--- src/rtl/jstk2_spi_reader.sv ---
// Periodic SPI poller for the Pmod JSTK2: reads a 5-byte packet and presents X/Y/buttons atomically.
// Define JSTK2_RGB_CMD_EN to add led_r/led_g/led_b inputs and send the RGB LED command on MOSI.
module jstk2_spi_reader #(
   parameter int CLK_DIV     = 6,
   parameter int SS_SETUP    = 180,
   parameter int BYTE_GAP    = 120,
   parameter int POLL_PERIOD = 120000
) (
   input  logic       clk,
   input  logic       rst_n,
   input  logic       miso,
`ifdef JSTK2_RGB_CMD_EN
   input  logic [7:0] led_r,
   input  logic [7:0] led_g,
   input  logic [7:0] led_b,
`endif
   output logic       sclk,
   output logic       mosi,
   output logic       ss_n,
   output logic [9:0] xpos,
   output logic [9:0] ypos,
   output logic [1:0] button,
   output logic       data_valid
);

   localparam int POLL_W  = $clog2(POLL_PERIOD);
   localparam int TMR_MAX = (SS_SETUP > BYTE_GAP)
                            ? ((SS_SETUP > CLK_DIV) ? SS_SETUP : CLK_DIV)
                            : ((BYTE_GAP > CLK_DIV) ? BYTE_GAP : CLK_DIV);
   localparam int TMR_W   = $clog2(TMR_MAX);

   typedef enum logic [2:0] {
      ST_IDLE,
      ST_SETUP,
      ST_SHIFT,
      ST_GAP,
      ST_DONE
   } state_t;

   state_t              state_q, state_d;
   logic [POLL_W-1:0]   poll_cnt_q, poll_cnt_d;
   logic [TMR_W-1:0]    tmr_q, tmr_d;
   logic [2:0]          bit_cnt_q, bit_cnt_d;
   logic [2:0]          byte_idx_q, byte_idx_d;
   logic                sclk_q, sclk_d;
   logic                ss_n_q, ss_n_d;
   logic                miso_s1_q, miso_s1_d;
   logic                miso_s2_q, miso_s2_d;
   logic [7:0]          shift_q, shift_d;
   logic [9:0]          stage_x_q, stage_x_d;
   logic [9:0]          stage_y_q, stage_y_d;
   logic [1:0]          stage_btn_q, stage_btn_d;
   logic [9:0]          xpos_q, xpos_d;
   logic [9:0]          ypos_q, ypos_d;
   logic [1:0]          button_q, button_d;
   logic                data_valid_q, data_valid_d;
`ifdef JSTK2_RGB_CMD_EN
   logic [7:0]          led_r_q, led_r_d;
   logic [7:0]          led_g_q, led_g_d;
   logic [7:0]          led_b_q, led_b_d;
   logic                mosi_q, mosi_d;
   logic [7:0]          tx_byte;
`endif

   always_comb begin
      state_d      = state_q;
      poll_cnt_d   = (poll_cnt_q == POLL_W'(POLL_PERIOD - 1)) ? '0 : poll_cnt_q + 1'b1;
      tmr_d        = tmr_q + 1'b1;
      bit_cnt_d    = bit_cnt_q;
      byte_idx_d   = byte_idx_q;
      sclk_d       = sclk_q;
      ss_n_d       = ss_n_q;
      miso_s1_d    = miso;
      miso_s2_d    = miso_s1_q;
      shift_d      = shift_q;
      stage_x_d    = stage_x_q;
      stage_y_d    = stage_y_q;
      stage_btn_d  = stage_btn_q;
      xpos_d       = xpos_q;
      ypos_d       = ypos_q;
      button_d     = button_q;
      data_valid_d = 1'b0;
`ifdef JSTK2_RGB_CMD_EN
      led_r_d      = led_r_q;
      led_g_d      = led_g_q;
      led_b_d      = led_b_q;
`endif

      case (state_q)
         ST_IDLE: begin
            tmr_d = '0;
            // Poll counter free-runs, so successive transaction starts stay exactly one period apart
            if (poll_cnt_q == POLL_W'(POLL_PERIOD - 1)) begin
               state_d = ST_SETUP;
               ss_n_d  = 1'b0;
`ifdef JSTK2_RGB_CMD_EN
               led_r_d = led_r;
               led_g_d = led_g;
               led_b_d = led_b;
`endif
            end
         end
         ST_SETUP: begin
            if (tmr_q == TMR_W'(SS_SETUP - 1)) begin
               state_d    = ST_SHIFT;
               tmr_d      = '0;
               byte_idx_d = 3'd0;
               bit_cnt_d  = 3'd7;
               sclk_d     = 1'b0;
            end
         end
         ST_SHIFT: begin
            if (tmr_q == TMR_W'(CLK_DIV - 1)) begin
               tmr_d = '0;
               if (!sclk_q) begin
                  sclk_d  = 1'b1;
                  shift_d = {shift_q[6:0], miso_s2_q};
               end else begin
                  sclk_d = 1'b0;
                  if (bit_cnt_q == 3'd0) begin
                     case (byte_idx_q)
                        3'd0:    stage_x_d[7:0] = shift_q;
                        3'd1:    stage_x_d[9:8] = shift_q[1:0];
                        3'd2:    stage_y_d[7:0] = shift_q;
                        3'd3:    stage_y_d[9:8] = shift_q[1:0];
                        default: stage_btn_d    = shift_q[1:0];
                     endcase
                     state_d = (byte_idx_q == 3'd4) ? ST_DONE : ST_GAP;
                  end else begin
                     bit_cnt_d = bit_cnt_q - 3'd1;
                  end
               end
            end
         end
         ST_GAP: begin
            if (tmr_q == TMR_W'(BYTE_GAP - 1)) begin
               state_d    = ST_SHIFT;
               tmr_d      = '0;
               byte_idx_d = byte_idx_q + 3'd1;
               bit_cnt_d  = 3'd7;
            end
         end
         ST_DONE: begin
            // ss_n releases one cycle before the commit so data_valid lands just after the rise
            if (tmr_q == TMR_W'(CLK_DIV - 2)) begin
               ss_n_d = 1'b1;
            end
            if (tmr_q == TMR_W'(CLK_DIV - 1)) begin
               state_d      = ST_IDLE;
               tmr_d        = '0;
               xpos_d       = stage_x_q;
               ypos_d       = stage_y_q;
               button_d     = stage_btn_q;
               data_valid_d = 1'b1;
            end
         end
         default: begin
            state_d = ST_IDLE;
            tmr_d   = '0;
            ss_n_d  = 1'b1;
            sclk_d  = 1'b0;
         end
      endcase

`ifdef JSTK2_RGB_CMD_EN
      case (byte_idx_d)
         3'd0:    tx_byte = 8'h84;
         3'd1:    tx_byte = led_r_q;
         3'd2:    tx_byte = led_g_q;
         3'd3:    tx_byte = led_b_q;
         default: tx_byte = 8'h00;
      endcase
      mosi_d = (state_d == ST_SHIFT) ? tx_byte[bit_cnt_d] : 1'b0;
`endif
   end

   always_ff @(posedge clk or negedge rst_n) begin
      if (!rst_n) begin
         state_q      <= ST_IDLE;
         poll_cnt_q   <= '0;
         tmr_q        <= '0;
         bit_cnt_q    <= '0;
         byte_idx_q   <= '0;
         sclk_q       <= 1'b0;
         ss_n_q       <= 1'b1;
         miso_s1_q    <= 1'b0;
         miso_s2_q    <= 1'b0;
         shift_q      <= '0;
         stage_x_q    <= 10'd512;
         stage_y_q    <= 10'd512;
         stage_btn_q  <= '0;
         xpos_q       <= 10'd512;
         ypos_q       <= 10'd512;
         button_q     <= '0;
         data_valid_q <= 1'b0;
`ifdef JSTK2_RGB_CMD_EN
         led_r_q      <= '0;
         led_g_q      <= '0;
         led_b_q      <= '0;
         mosi_q       <= 1'b0;
`endif
      end else begin
         state_q      <= state_d;
         poll_cnt_q   <= poll_cnt_d;
         tmr_q        <= tmr_d;
         bit_cnt_q    <= bit_cnt_d;
         byte_idx_q   <= byte_idx_d;
         sclk_q       <= sclk_d;
         ss_n_q       <= ss_n_d;
         miso_s1_q    <= miso_s1_d;
         miso_s2_q    <= miso_s2_d;
         shift_q      <= shift_d;
         stage_x_q    <= stage_x_d;
         stage_y_q    <= stage_y_d;
         stage_btn_q  <= stage_btn_d;
         xpos_q       <= xpos_d;
         ypos_q       <= ypos_d;
         button_q     <= button_d;
         data_valid_q <= data_valid_d;
`ifdef JSTK2_RGB_CMD_EN
         led_r_q      <= led_r_d;
         led_g_q      <= led_g_d;
         led_b_q      <= led_b_d;
         mosi_q       <= mosi_d;
`endif
      end
   end

   assign sclk       = sclk_q;
   assign ss_n       = ss_n_q;
   assign xpos       = xpos_q;
   assign ypos       = ypos_q;
   assign button     = button_q;
   assign data_valid = data_valid_q;
`ifdef JSTK2_RGB_CMD_EN
   assign mosi       = mosi_q;
`else
   assign mosi       = 1'b0;
`endif

endmodule

--- config.mk ---
export PLATFORM = ihp-sg13g2
export DESIGN_NAME = jstk2_spi_reader
export DESIGN_NICKNAME = d
export VERILOG_FILES = /design/src/rtl/jstk2_spi_reader.sv
export SDC_FILE = /design/constraint.sdc
export NUM_CORES = 1
export LEC_CHECK = 0
export ABC_AREA = 0
export BUFFER_PORTS_ARGS = -buffer_cell sg13g2_buf_2
export CAP_MARGIN = 0
export CORE_ASPECT_RATIO = 0.9
export CORE_MARGIN = 24
export CORE_UTILIZATION = 55
export CTS_BUF_LIST = sg13g2_buf_8
export CTS_CLUSTER_DIAMETER = 60
export DETAILED_ROUTE_END_ITERATION = 16
export PLACE_DENSITY = 0.78
export SYNTH_ARGS = -nofsm -noshare
export SYNTH_HDL_FRONTEND = slang
export SYNTH_SLANG_ARGS = --single-unit
--- constraint.sdc ---
create_clock -name clk -period 3.68 [get_ports clk]
set_clock_uncertainty 0.2 [all_clocks]
set_input_delay 0.368 -clock clk [delete_from_list [all_inputs] [get_ports clk]]
set_output_delay 0.368 -clock clk [all_outputs]
set_load 0.01 [all_outputs]
; Word level (Yosys, flattened, before mapping)
; Index checks and enable logic that the tools add are counted.
[op_classes]
reduce_logical = 21
n_addsub = 4
bitwise_logic = 4
eq_ne = 22
n_mux = 32
[ops]
columns = cell, count
row1 = 3-bit 2-to-1 mux, 15
row2 = 5-bit AND reduction, 5
row3 = 8-bit 2-to-1 mux, 3
row4 = 8-bit one-hot mux with 3 select lines, 1
row5 = 2-bit != test (second input constant), 9
row6 = 17-bit by 1-bit adder with 17-bit output (second input constant), 1
row7 = 17-bit equality test (second input constant), 1
row8 = 17-bit 2-to-1 mux, 1
row9 = 8-bit by 3-bit equality test with 1-bit output (second input constant), 2
row10 = 3-bit one-hot mux with 5 select lines, 1
row11 = 3-bit by 2-bit equality test with 1-bit output (second input constant), 4
row12 = 3-bit AND reduction, 4
row13 = 3-bit logical NOT, 3
row14 = 3-bit one-hot mux with 3 select lines, 1
row15 = 8-bit by 1-bit adder with 8-bit output (second input constant), 1
row16 = 8-bit by 7-bit equality test with 1-bit output (second input constant), 1
row17 = 8-bit equality test (second input constant), 1
row18 = 1-bit 2-to-1 mux, 7
row19 = 7-bit AND reduction, 1
row20 = 3-bit by 1-bit equality test with 1-bit output (second input constant), 2
row21 = 3-bit equality test (second input constant), 2
row22 = 1-bit one-hot mux with 3 select lines, 2
row23 = 3-bit one-hot mux with 2 select lines, 1
row24 = 6-bit AND reduction, 1
row25 = 9 further kinds, 13
[totals]
reg_bits = 91
input_bits = 3
output_inout_bits = 26
elab_cells = 102

; Longest topological paths before layout
; Gate-level depths: netlist of run 1.
[depth]
depth_word = 6
mapped_depth = 8

; Worst setup path before layout of run 1
; No wires, ideal clock.
[synth_timing]
path_type = flip-flop to flip-flop
startpoint = register tmr_q[5]
endpoint = register xpos_q[0] (netlist: xpos[0])
stages_incl_launch_ff = 7
path_buffers = 2
setup_time_ps = 122
required_time_ps = 3358
path_slack_ps = 2294
arrival_time_ps = 1064
path_cell_list = dfrbpq_1 -> nor4_2 -> nand3_1 -> buf_2 -> nor2_2 -> buf_8 -> mux2_1
[synth_via]
elab_chain_cells = 2
[synth_rtl]
columns = item, line_no
row1 = start: declaration, 42  ; logic [TMR_W-1:0] tmr_q, tmr_d;
row2 = start signal: assignment, 205  ; tmr_q <= tmr_d;
row3 = 8-bit by 3-bit equality test with 1-bit output, 148  ; if (tmr_q == TMR_W'(CLK_DIV - 1)) begin
row4 = 2-bit AND reduction (no source line), --
row5 = end signal: assignment, 216  ; xpos_q <= xpos_d;
row6 = end: declaration, 53  ; logic [9:0] xpos_q, xpos_d;
; No other way between the ends.
; A chain may end at the register's enable or synchronous reset.

; Worst setup path in the final report of run 1
[layout_timing]
startpoint = register tmr_q[5]
endpoint = register xpos_q[4] (netlist: xpos[4])
; Same word-level chain as after synthesis.

==> results of run 1 <==
report_power, final:
part           switching [mW]  internal (mW)
clock                   0.227          0.340
combinational          0.0133        0.00390
sequential           0.000207           1.33
total                   0.240           1.68
stage by stage:
stage               util, %  setup WS, ns  cell area (µm²)
floorplan                 -          2.29             7310
global placement       58.9          1.75             7570
detailed placement     58.9          1.65             7570
CTS                    62.3          1.65             8010
global route           62.5          1.52             8030
finish                 62.5          1.66             8030
worst max-delay path, stage by stage, from the launching register on:
cell	delay, ns
dfrbpq_1	0.21
nor4_2	0.22
nand3_1	0.37
nor2_2	0.22
buf_1	0.22
buf_1	0.25
mux2_1	0.21
metal layers:
metal	up-vias	global-route usage, %
Metal3	44	8.41
Metal5	-	0
Metal2	1142	14.7
Metal1	1364	-
Metal4	0	0.190
layout make-up:
class | count | area (µm²)
timing repair buffer | 48 | 415
multi-input combinational | 220 | 2620
tie | 1 | 7.26
fill | 592 | 4820
clock buffer | 17 | 401
clock inverter | 5 | 27.2
sequential | 91 | 4460
inverter | 18 | 98.0
state kept, by name (all words and copies together), names as in the netlist:
| register | flops |
|---|---|
| poll_cnt_q | 17 |
| stage_x_q | 10 |
| stage_y_q | 10 |
| xpos | 10 |
| ypos | 10 |
| shift_q | 8 |
| tmr_q | 8 |
| bit_cnt_q | 3 |
| byte_idx_q | 3 |
| state_q | 3 |
| button | 2 |
| stage_btn_q | 2 |
| data_valid | 1 |
| miso_s1_q | 1 |
| miso_s2_q | 1 |
| sclk | 1 |
| ss_n | 1 |
cell families after synthesis:
kind of cell / Yosys count / share of synthesized area, %
AOI/OAI and AO/OA: 41 / 5.51
xor gates and xnor gates: 20 / 3.97
DFF: 91 / 61.0
buffers and inverters: 26 / 3.03
other: 1 / 0.0993
and+or+nand+nor: 110 / 14.2
muxes: 49 / 12.2
repair_timing:
action                    CTS  global route
hold buffers                1             1
setup buffers               0             0
hold endpoints to repair    1             1
cells in the final DEF (no fill, tap or decap), drive strengths merged:
cell type	instances
inv	23
nor3	8
or3	1
nand4	8
dfrbpq	91
nor2b	3
xnor2	11
nand3b	5
a22oi	3
xor2	9
nor4	6
a21o	4
and2	12
dlygate4sd3	2
nand2b	7
buf	63
or2	4
mux2	49
tielo	1
and4	1
nand3	8
a21oi	10
nand2	19
nor2	24
o21ai	22
and3	4
a221oi	2
worst min-delay path by stage:
| stage | endpoint | depth (start not counted) | from | slack (ns) |
|---|---|---|---|---|
| final | xpos[9]$_DFFE_PN1P_ | 2 | stage_x_q[9]$_DFFE_PN1P_ | 0.09 |
| after global routing | poll_cnt_q[1]$_DFF_PN0_ | 1 | poll_cnt_q[1]$_DFF_PN0_ | 0.10 |
| after CTS | miso_s1_q$_DFF_PN0_ | 1 | miso | 0.02 |
| after detailed placement | miso_s2_q$_DFF_PN0_ | 0 | miso_s1_q$_DFF_PN0_ | -0.01 |
| after global placement | miso_s2_q$_DFF_PN0_ | 0 | miso_s1_q$_DFF_PN0_ | -0.01 |
| after floorplan | miso_s2_q$_DFF_PN0_ | 0 | miso_s1_q$_DFF_PN0_ | -0.02 |
==> impl_metrics.csv, run 1 <==
group,metric,value,unit
timing,finalSetupViolations,0,
synthesis,synth.avg_cell_area,21.6,µm²
floorplanning,num_tap_cells,0,
cts,cts_buffers,17,
synthesis,synth_area_leaders,"dfrbpq_1, mux2_1, o21ai_1",
setup_path,r2r_setup_slack,1.66,ns
setup_path,r2r-start,"tmr_q[5]$_DFF_PN0_",
setup_path,worstSetupPathType,"reg -> reg",
outcome,outcome,"finished, violations left",
setup_path,crit_arrival,1.93,ns
cts,cts_tree,"built",
floorplanning,die_y,157,µm
routing,wl_per_cell,26.0,µm
timing,max_freq,0.494,GHz
timing,drv_fanout,1,
synthesis,synthCells,338,
synthesis,netlist_area,0.00731,mm²
synthesis,seq_area_frac_synth,61.0,%
routing,dr_wl_metal3,4.41,mm
pwr,power.leakage,355,nW
synthesis,yosysMostFrequentCell,"dfrbpq_1",
floorplanning,die-area,0.0267,mm²
synthesis,synth.top_cell.area_share,61.0,%
routing,drc,0,
cts,cts.repair.resized,0,
cts,clk_pin_slew_worst_paths,0.03,ns
synthesis,syn_nets,341,
global_route,grt_pass1_vias,2639,
synthesis,ys_seq_elements,91,
place,hpwl,7.84,mm
routing,metal4_length,297,µm
pwr,finalPower,1.92,mW
cts,clock_sinks,91,
floorplanning,ioPinCount,29,
routing,drt_wl_total,10.4,mm
global_route,grt_first_pass_wirelength,17.0,mm
place,dp.cells,376,
finish,final_nets,400,
synthesis,synth_warnings,1,
timing,period_minus_slack,2.02,ns
routing,ant_nets,0,
timing,fin_setup_tns,0,ns
timing,finalHoldWorstSlack,0.0865,ns
floorplanning,core-area,0.0129,mm²
routing,via_count,2550,
floorplanning,initial_core_util,56.9,%
global_route,antenna_found_initial,0,
timing,final_max_slew_viol_count,0,
synthesis,yosysUniqueCellTypes,35,
outcome,violations,"fanout limit",
timing,slew_headroom,79.4,%
global_route,grt_max_degree,17,
cts,clk_latency,0.22,ns
routing,wl_metal2,5.69,mm
run,drv_cap,0,
global_route,gr-total-overflow,0,
pwr,max-vdd-ir-drop,0.00340,V
finish,drive_gt1_share,13.3,%
cts,cts_buffer_depth,2,
setup_path,worstRegToRegCells,6,
setup_path,cp-end-kind,"flop",
finish,stdcell_count,400,
finish,n_antenna_cell,0,
place,routabilityCongestion,0.500,
synthesis,synth.largest_area_cell,"dfrbpq_1",
routing,top_layer,"Metal4",
pwr,powerDensity,239,mW/mm²
setup_path,cp_max_fo,8,
cts,root_buffer,"buf_8",
timing,rsz0062_at_grt,"false",
routing,dr.first_iter.drc_count,120,
timing,fin_crit_sh,55.0,%
synthesis,synth.cells.most_frequent,"dfrbpq_1, mux2_1, nor2_1, o21ai_1",
timing,worst_pin_slew,0.517,ns
place,portBuffers,27,
synthesis,synthFlopType,"dfrbpq_1",
cts,htree_levels,4,
setup_path,required,3.59,ns
timing,hold_viol,0,
setup_path,cp-start-kind,"flop",
setup_path,reg2reg_to,"xpos[4]$_DFFE_PN0P_",
finish,syn2layout_area_growth,9.86,%
global_route,track_usage,5.62,%
routing,dr.pass1.iters,4,
setup_path,crit_end,"xpos[4]$_DFFE_PN0P_",
floorplanning,rows,28,
floorplanning,fp.dieW,170,µm
setup_path,crit_start,"tmr_q[5]$_DFF_PN0_",
worst_hold_path,min_path_type,"reg -> reg",
routing,via_per_inst,6.38,
No activity file was read; power rests on OpenSTA's default activity.
==> run 2: changes to the inputs <==
Settings changed: CORE_UTILIZATION 55 to 54, PLACE_DENSITY 0.78 to 0.8.
Clock period 3.68 ns to 1.65 ns, I/O delays scaled along.
==> run 2 against run 1 <==
Against the previous run:
- the flow still finishes with violations (fanout limit)
- first-iteration DRC count is 30% higher
- sequential cell count stayed put
- global-route usage is 0.17 points lower
- sequential power is 120% higher
- clock-buffer cell count stayed put
- fmax is 29% higher
- non-clock buffer count is 20 higher
- cell count is 5.0% higher
- critical path type unchanged
==> impl_metrics.csv, run 2 (synthesized netlist as in run 1, its figures left out) <==
group,metric,value,unit
finish,largest_reg_flops,17,
setup_path,worstSetupPathType,"reg -> reg",
run,drv_cap,0,
routing,wl_metal2,5.36,mm
setup_path,cp-end-kind,"flop",
floorplanning,num_tap_cells,0,
cts,htree_levels,4,
floorplanning,die_y,158,µm
finish,layout_common_cells,"dfrbpq_1, mux2_1, buf_2",
pwr,pwr-share-clk,29.6,%
pwr,switching_power,0.537,mW
finish,final_nets,420,
timing,final.setup.worst_slack,0.0831,ns
floorplanning,die-area,0.0270,mm²
cts,clk_pin_slew_worst_paths,0.03,ns
setup_path,cp_max_fo,8,
timing,finalHoldWorstSlack,0.0806,ns
cts,root_buffer,"buf_8",
setup_path,timing.critical_path.cells,"nor4_2, buf_1, nand3_1, nor2_2, buf_4, mux2_1",
setup_path,cp-start-kind,"flop",
global_route,antenna_found_initial,0,
pwr,pwr-share-seq,69.5,%
cts,cts_buffer_depth,2,
global_route,grt_max_degree,17,
timing,final_max_slew_viol_count,0,
timing,max_freq,0.638,GHz
timing,hold_viol,0,
timing,slew_headroom,87.8,%
timing,period_minus_slack,1.57,ns
routing,via_per_inst,6.16,
pwr,max-vdd-ir-drop,0.0107,V
outcome,violations,"fanout limit",
floorplanning,rows,28,
routing,via_count,2586,
routing,ant_nets,0,
finish,syn2layout_area_growth,12.2,%
routing,wl_per_cell,24.1,µm
finish,stdcell_count,420,
timing,fin_crit_sh,95.0,%
place,portBuffers,27,
setup_path,crit_arrival,1.47,ns
setup_path,r2r_setup_slack,0.08,ns
routing,drt_wl_total,10.1,mm
finish,largest_register,"poll_cnt_q",
routing,dr.first_iter.drc_count,156,
place,routabilityCongestion,0.512,
global_route,grt_first_pass_wirelength,16.9,mm
timing,drv_fanout,1,
floorplanning,ioPinCount,29,
cts,cts_buffers,17,
setup_path,required,1.55,ns
floorplanning,core-area,0.0130,mm²
timing,rsz0062_at_grt,"true",
timing,finalSetupViolations,0,
pwr,p_sw_share,12.5,%
global_route,gr-total-overflow,0,
cts,clk_latency,0.22,ns
routing,drc,0,
pwr,combPwrFrac,1.0,%
cts,cts_tree,"built",
pwr,p_int,3.74,mW
pwr,power.leakage,351,nW
pwr,powerDensity,522,mW/mm²
finish,final_common_cell,"dfrbpq_1",
routing,dr.pass1.iters,4,
global_route,grt_pass1_vias,2774,
setup_path,critical-path-slowest-cell,"nor2_2",
outcome,outcome,"finished, violations left",
cts,clock_sinks,91,
pwr,finalPower,4.28,mW
place,dp_slack,0.0935,ns
global_route,track_usage,5.46,%
floorplanning,fp.dieW,171,µm
place,dp.cells,393,
finish,drive_gt1_share,14.3,%
routing,metal4_length,129,µm
setup_path,cp_slowest_stage_delay,0.25,ns
place,hpwl,7.74,mm
floorplanning,initial_core_util,56.4,%
finish,utilization,63.3,%
finish,n_antenna_cell,0,
worst_hold_path,min_path_type,"reg -> reg",
timing,worst_pin_slew,0.307,ns
routing,dr_wl_metal3,4.59,mm
run 2: changes by cell type in the layout (fill, tap and decap cells not counted), sizes merged:
cell,change
buf,+19
dlygate4sd3,+1
run 2: cell type report:
cell class	instances	area, µm²
Fill cell	599	4750
Sequential cell	91	4460
Multi-Input combinational cell	220	2620
Timing Repair Buffer	68	588
Clock buffer	17	401
Inverter	18	98.0
Clock inverter	5	27.2
Tie cell	1	7.26
run 2: final timing paths:
path | startpoint | end | depth (start not counted)
min in group asynchronous | rst_n | ss_n$_DFFE_PN1P_ | 2
min reg2reg | poll_cnt_q[5]$_DFF_PN0_ | poll_cnt_q[5]$_DFF_PN0_ | 1
max reg2reg | tmr_q[6]$_DFF_PN0_ | ypos[4]$_DFFE_PN0P_ | 6
max | tmr_q[6]$_DFF_PN0_ | ypos[4]$_DFFE_PN0P_ | 6
max in group asynchronous | rst_n | ypos[0]$_DFFE_PN0P_ | 4
min | poll_cnt_q[5]$_DFF_PN0_ | poll_cnt_q[5]$_DFF_PN0_ | 1
run 2: power groups by stage:
stage | registers (mW) | clock network (mW) | logic (mW)
2_1_floorplan | 3.00 | 0 | 0.000931
3_3_place_gp | 3.00 | 0 | 0.0363
3_5_place_dp | 3.00 | 0 | 0.0376
4_1_cts | 2.97 | 1.29 | 0.0419
5_1_grt | 2.97 | 1.38 | 0.0455
6_report | 2.97 | 1.27 | 0.0408
run 2: timing repair:
item / 4_1_cts / 5_1_grt
hold buffers: 3 / 0
endpoints found under the setup margin: 0 / 16
endpoints found under the hold margin: 3 / 0
setup buffers: 0 / 2
gates resized for setup: 0 / 1
run 2: critical path, delay by kind of cell (launching register included):
kind          cells  cell delay, ns
buf+inv           2            0.33
flops             1            0.22
mux               1            0.17
simple gates      3            0.54
run 2: stage by stage:
stage	cell area (µm²)	setup TNS (ns)
3_5_place_dp	7710	0
4_1_cts	8180	0
2_1_floorplan	7310	0
3_3_place_gp	7710	0
5_1_grt	8200	-0.0141
6_report	8200	0
run 2: routing by layer:
layer / GRT usage, % / part of all wire (%) / vias up
Metal1: - / - / 1412
Metal2: 13.3 / 53 / 1151
Metal3: 9.00 / 45 / 21
Metal4: 0 / 1.3 / 2
Metal5: 0 / 0.40 / -
==> run 3: changes to the inputs <==
Settings changed: ABC_AREA 0 to 1, CORE_UTILIZATION 54 to 53, PLACE_DENSITY 0.8 to 0.79.
==> run 3 against run 2 <==
Against the previous run:
- the flow finishes with violations (hold timing, fanout limit)
- critical path depth grew 4
- worst setup slack lost 0.076 ns
- clock-buffer cell count is the same
- sequential power is essentially flat
- sequential share of layout area grew 0.10 points
- sequential cell count is the same
- register-to-register slack lost 0.08 ns
- die area shrank 0.98%
- largest power group unchanged
==> impl_metrics.csv, run 3 <==
group,metric,value,unit
worst_hold_path,min_path_type,"reg -> reg",
global_route,grt_first_pass_wirelength,17.1,mm
routing,drt_wl_total,10.9,mm
setup_path,worstSetupPathType,"reg -> reg",
synthesis,synth.avg_cell_area,18.2,µm²
timing,rsz0062_at_grt,"true",
timing,fin_setup_tns,0,ns
routing,dr.pass1.iters,4,
floorplanning,fp.dieW,170,µm
floorplanning,num_tap_cells,0,
setup_path,cp-start-kind,"flop",
routing,via_count,2915,
timing,hold_viol,1,
synthesis,synth.largest_area_cell,"dfrbpq_1",
pwr,power.leakage,338,nW
floorplanning,ioPinCount,29,
global_route,gr-total-overflow,0,
floorplanning,rows,28,
finish,final_nets,482,
cts,clk_pin_slew_worst_paths,0.03,ns
routing,drc,0,
cts,cts_buffers,17,
outcome,outcome,"finished, violations left",
outcome,violations,"hold timing, fanout limit",
cts,clock_sinks,91,
synthesis,synth.cells.most_frequent,"dfrbpq_1, nand2_1, inv_1",
timing,finalSetupViolations,0,
synthesis,syn_nets,391,
routing,via_per_inst,6.05,
routing,dr_wl_metal3,4.70,mm
synthesis,netlist_area,0.00707,mm²
place,portBuffers,27,
synthesis,synth_area_leaders,"dfrbpq_1, nand2_1, mux2_1",
global_route,grt_pass1_vias,2878,
floorplanning,initial_core_util,55.0,%
routing,ant_nets,0,
timing,worst_pin_slew,0.218,ns
place,routabilityCongestion,0.487,
pwr,powerDensity,523,mW/mm²
routing,wl_per_cell,22.7,µm
global_route,grt_max_degree,17,
cts,htree_levels,4,
timing,fin_crit_sh,99.5,%
place,hpwl,7.81,mm
global_route,track_usage,5.57,%
synthesis,synth_warnings,1,
synthesis,synthFlopType,"dfrbpq_1",
cts,cts_buffer_depth,2,
cts,cts_tree,"built",
cts,root_buffer,"buf_8",
finish,final_common_cell,"dfrbpq_1",
cts,clk_latency,0.23,ns
floorplanning,die_y,158,µm
finish,largest_reg_flops,17,
finish,drive_gt1_share,16.6,%
timing,drv_fanout,1,
routing,dr.first_iter.drc_count,188,
routing,metal4_length,362,µm
floorplanning,core-area,0.0129,mm²
synthesis,synthCells,388,
synthesis,yosysUniqueCellTypes,25,
timing,finalHoldWorstSlack,-0.00243,ns
pwr,max-vdd-ir-drop,0.00868,V
global_route,antenna_found_initial,0,
synthesis,synth.top_cell.area_share,63.0,%
synthesis,seq_area_frac_synth,63.0,%
timing,slew_headroom,91.3,%
finish,syn2layout_area_growth,15.9,%
setup_path,required,1.55,ns
finish,largest_register,"poll_cnt_q",
timing,final_max_slew_viol_count,0,
finish,layout_common_cells,"dfrbpq_1, inv_1, nand2_1",
timing,period_minus_slack,1.64,ns
synthesis,yosysMostFrequentCell,"dfrbpq_1",
timing,max_freq,0.609,GHz
setup_path,cp_max_fo,3,
finish,n_antenna_cell,0,
setup_path,crit_arrival,1.55,ns
run,drv_cap,0,
routing,wl_metal2,5.87,mm
floorplanning,die-area,0.0268,mm²
synthesis,ys_seq_elements,91,
setup_path,cp-end-kind,"flop",
finish,utilization,63.8,%
run 3: stage by stage:
step                      hold WS (ns)  worst slack [ns]  cell area [µm²]  power, mW  instances
after detailed placement       -0.0108            0.0183             7540       3.04        443
after global routing           0.00525            -0.111             8200       4.39        482
after floorplan                -0.0164            0.0441             7070       3.01        388
after global placement         -0.0147             0.111             7540       3.04        443
final                         -0.00243           0.00750             8200       4.29        482
after CTS                      0.00882            0.0254             8010       4.31        468
run 3: path summary, 6_finish.rpt:
| check | slack [ns] | cells past startpoint | startpoint | to |
|---|---|---|---|---|
| worst max-delay path | 0.008 | 10 | poll_cnt_q[1]$_DFF_PN0_ | poll_cnt_q[16]$_DFF_PN0_ |
| worst min-delay path | -0.002 | 0 | miso_s1_q$_DFF_PN0_ | miso_s2_q$_DFF_PN0_ |
| worst max register to register | 0.008 | 10 | poll_cnt_q[1]$_DFF_PN0_ | poll_cnt_q[16]$_DFF_PN0_ |
| worst min register to register | -0.002 | 0 | miso_s1_q$_DFF_PN0_ | miso_s2_q$_DFF_PN0_ |
| max in group asynchronous | 0.42 | 4 | rst_n | poll_cnt_q[1]$_DFF_PN0_ |
| min in group asynchronous | 0.33 | 2 | rst_n | xpos[3]$_DFFE_PN0P_ |
run 3: routing by layer:
layer	part of all wire (%)	vias up	global-route usage (%)
Metal1	-	1516	-
Metal2	54	1333	14.0
Metal3	43	66	8.83
Metal4	3.3	0	0.121
Metal5	0	-	0
run 3: cell families (layout without fill, tap and decap cells):
family	after synthesis	in the layout	share of synthesized area [%]
AO/OA/AOI/OAI	52	52	6.85
XOR/XNOR	7	7	1.44
flip-flops	91	91	63.0
other	1	1	0.103
multiplexers	21	21	5.39
AND/OR/NAND/NOR	160	160	18.7
buffers and inverters	56	150	4.51
run 3: report_power, final:
part,internal (mW),total [mW],switching [mW]
combinational,0.0103,0.0402,0.0299
clock,0.758,1.27,0.515
sequential,2.98,2.98,0.000435
run 3: repair_timing:
item	CTS	global route
setup endpoints to repair	1	47
setup buffers	1	14
hold buffers	2	0
pin swaps	0	10
gates resized for setup	0	22
hold endpoints to repair	4	0
cloned	0	0
run 3: layout make-up:
type                       count  area [µm²]
inverter                      48         261
tie                            1        7.26
clock inverter                 5        27.2
timing repair buffer          80         688
multi-input combinational    240        2350
sequential                    91        4470
clock buffer                  17         401
fill                         628        4650
run 3: critical path, cell delays in order, from the launching register on:
cell and delay, ns:
dfrbpq_2 0.19, nand2_2 0.07, nor3_2 0.11, nand4_1 0.17
nor3_2 0.14, nand3_1 0.21, nor3_2 0.16, nand3_1 0.13
nand2_1 0.06, nand2_2 0.04, nor2b_1 0.05
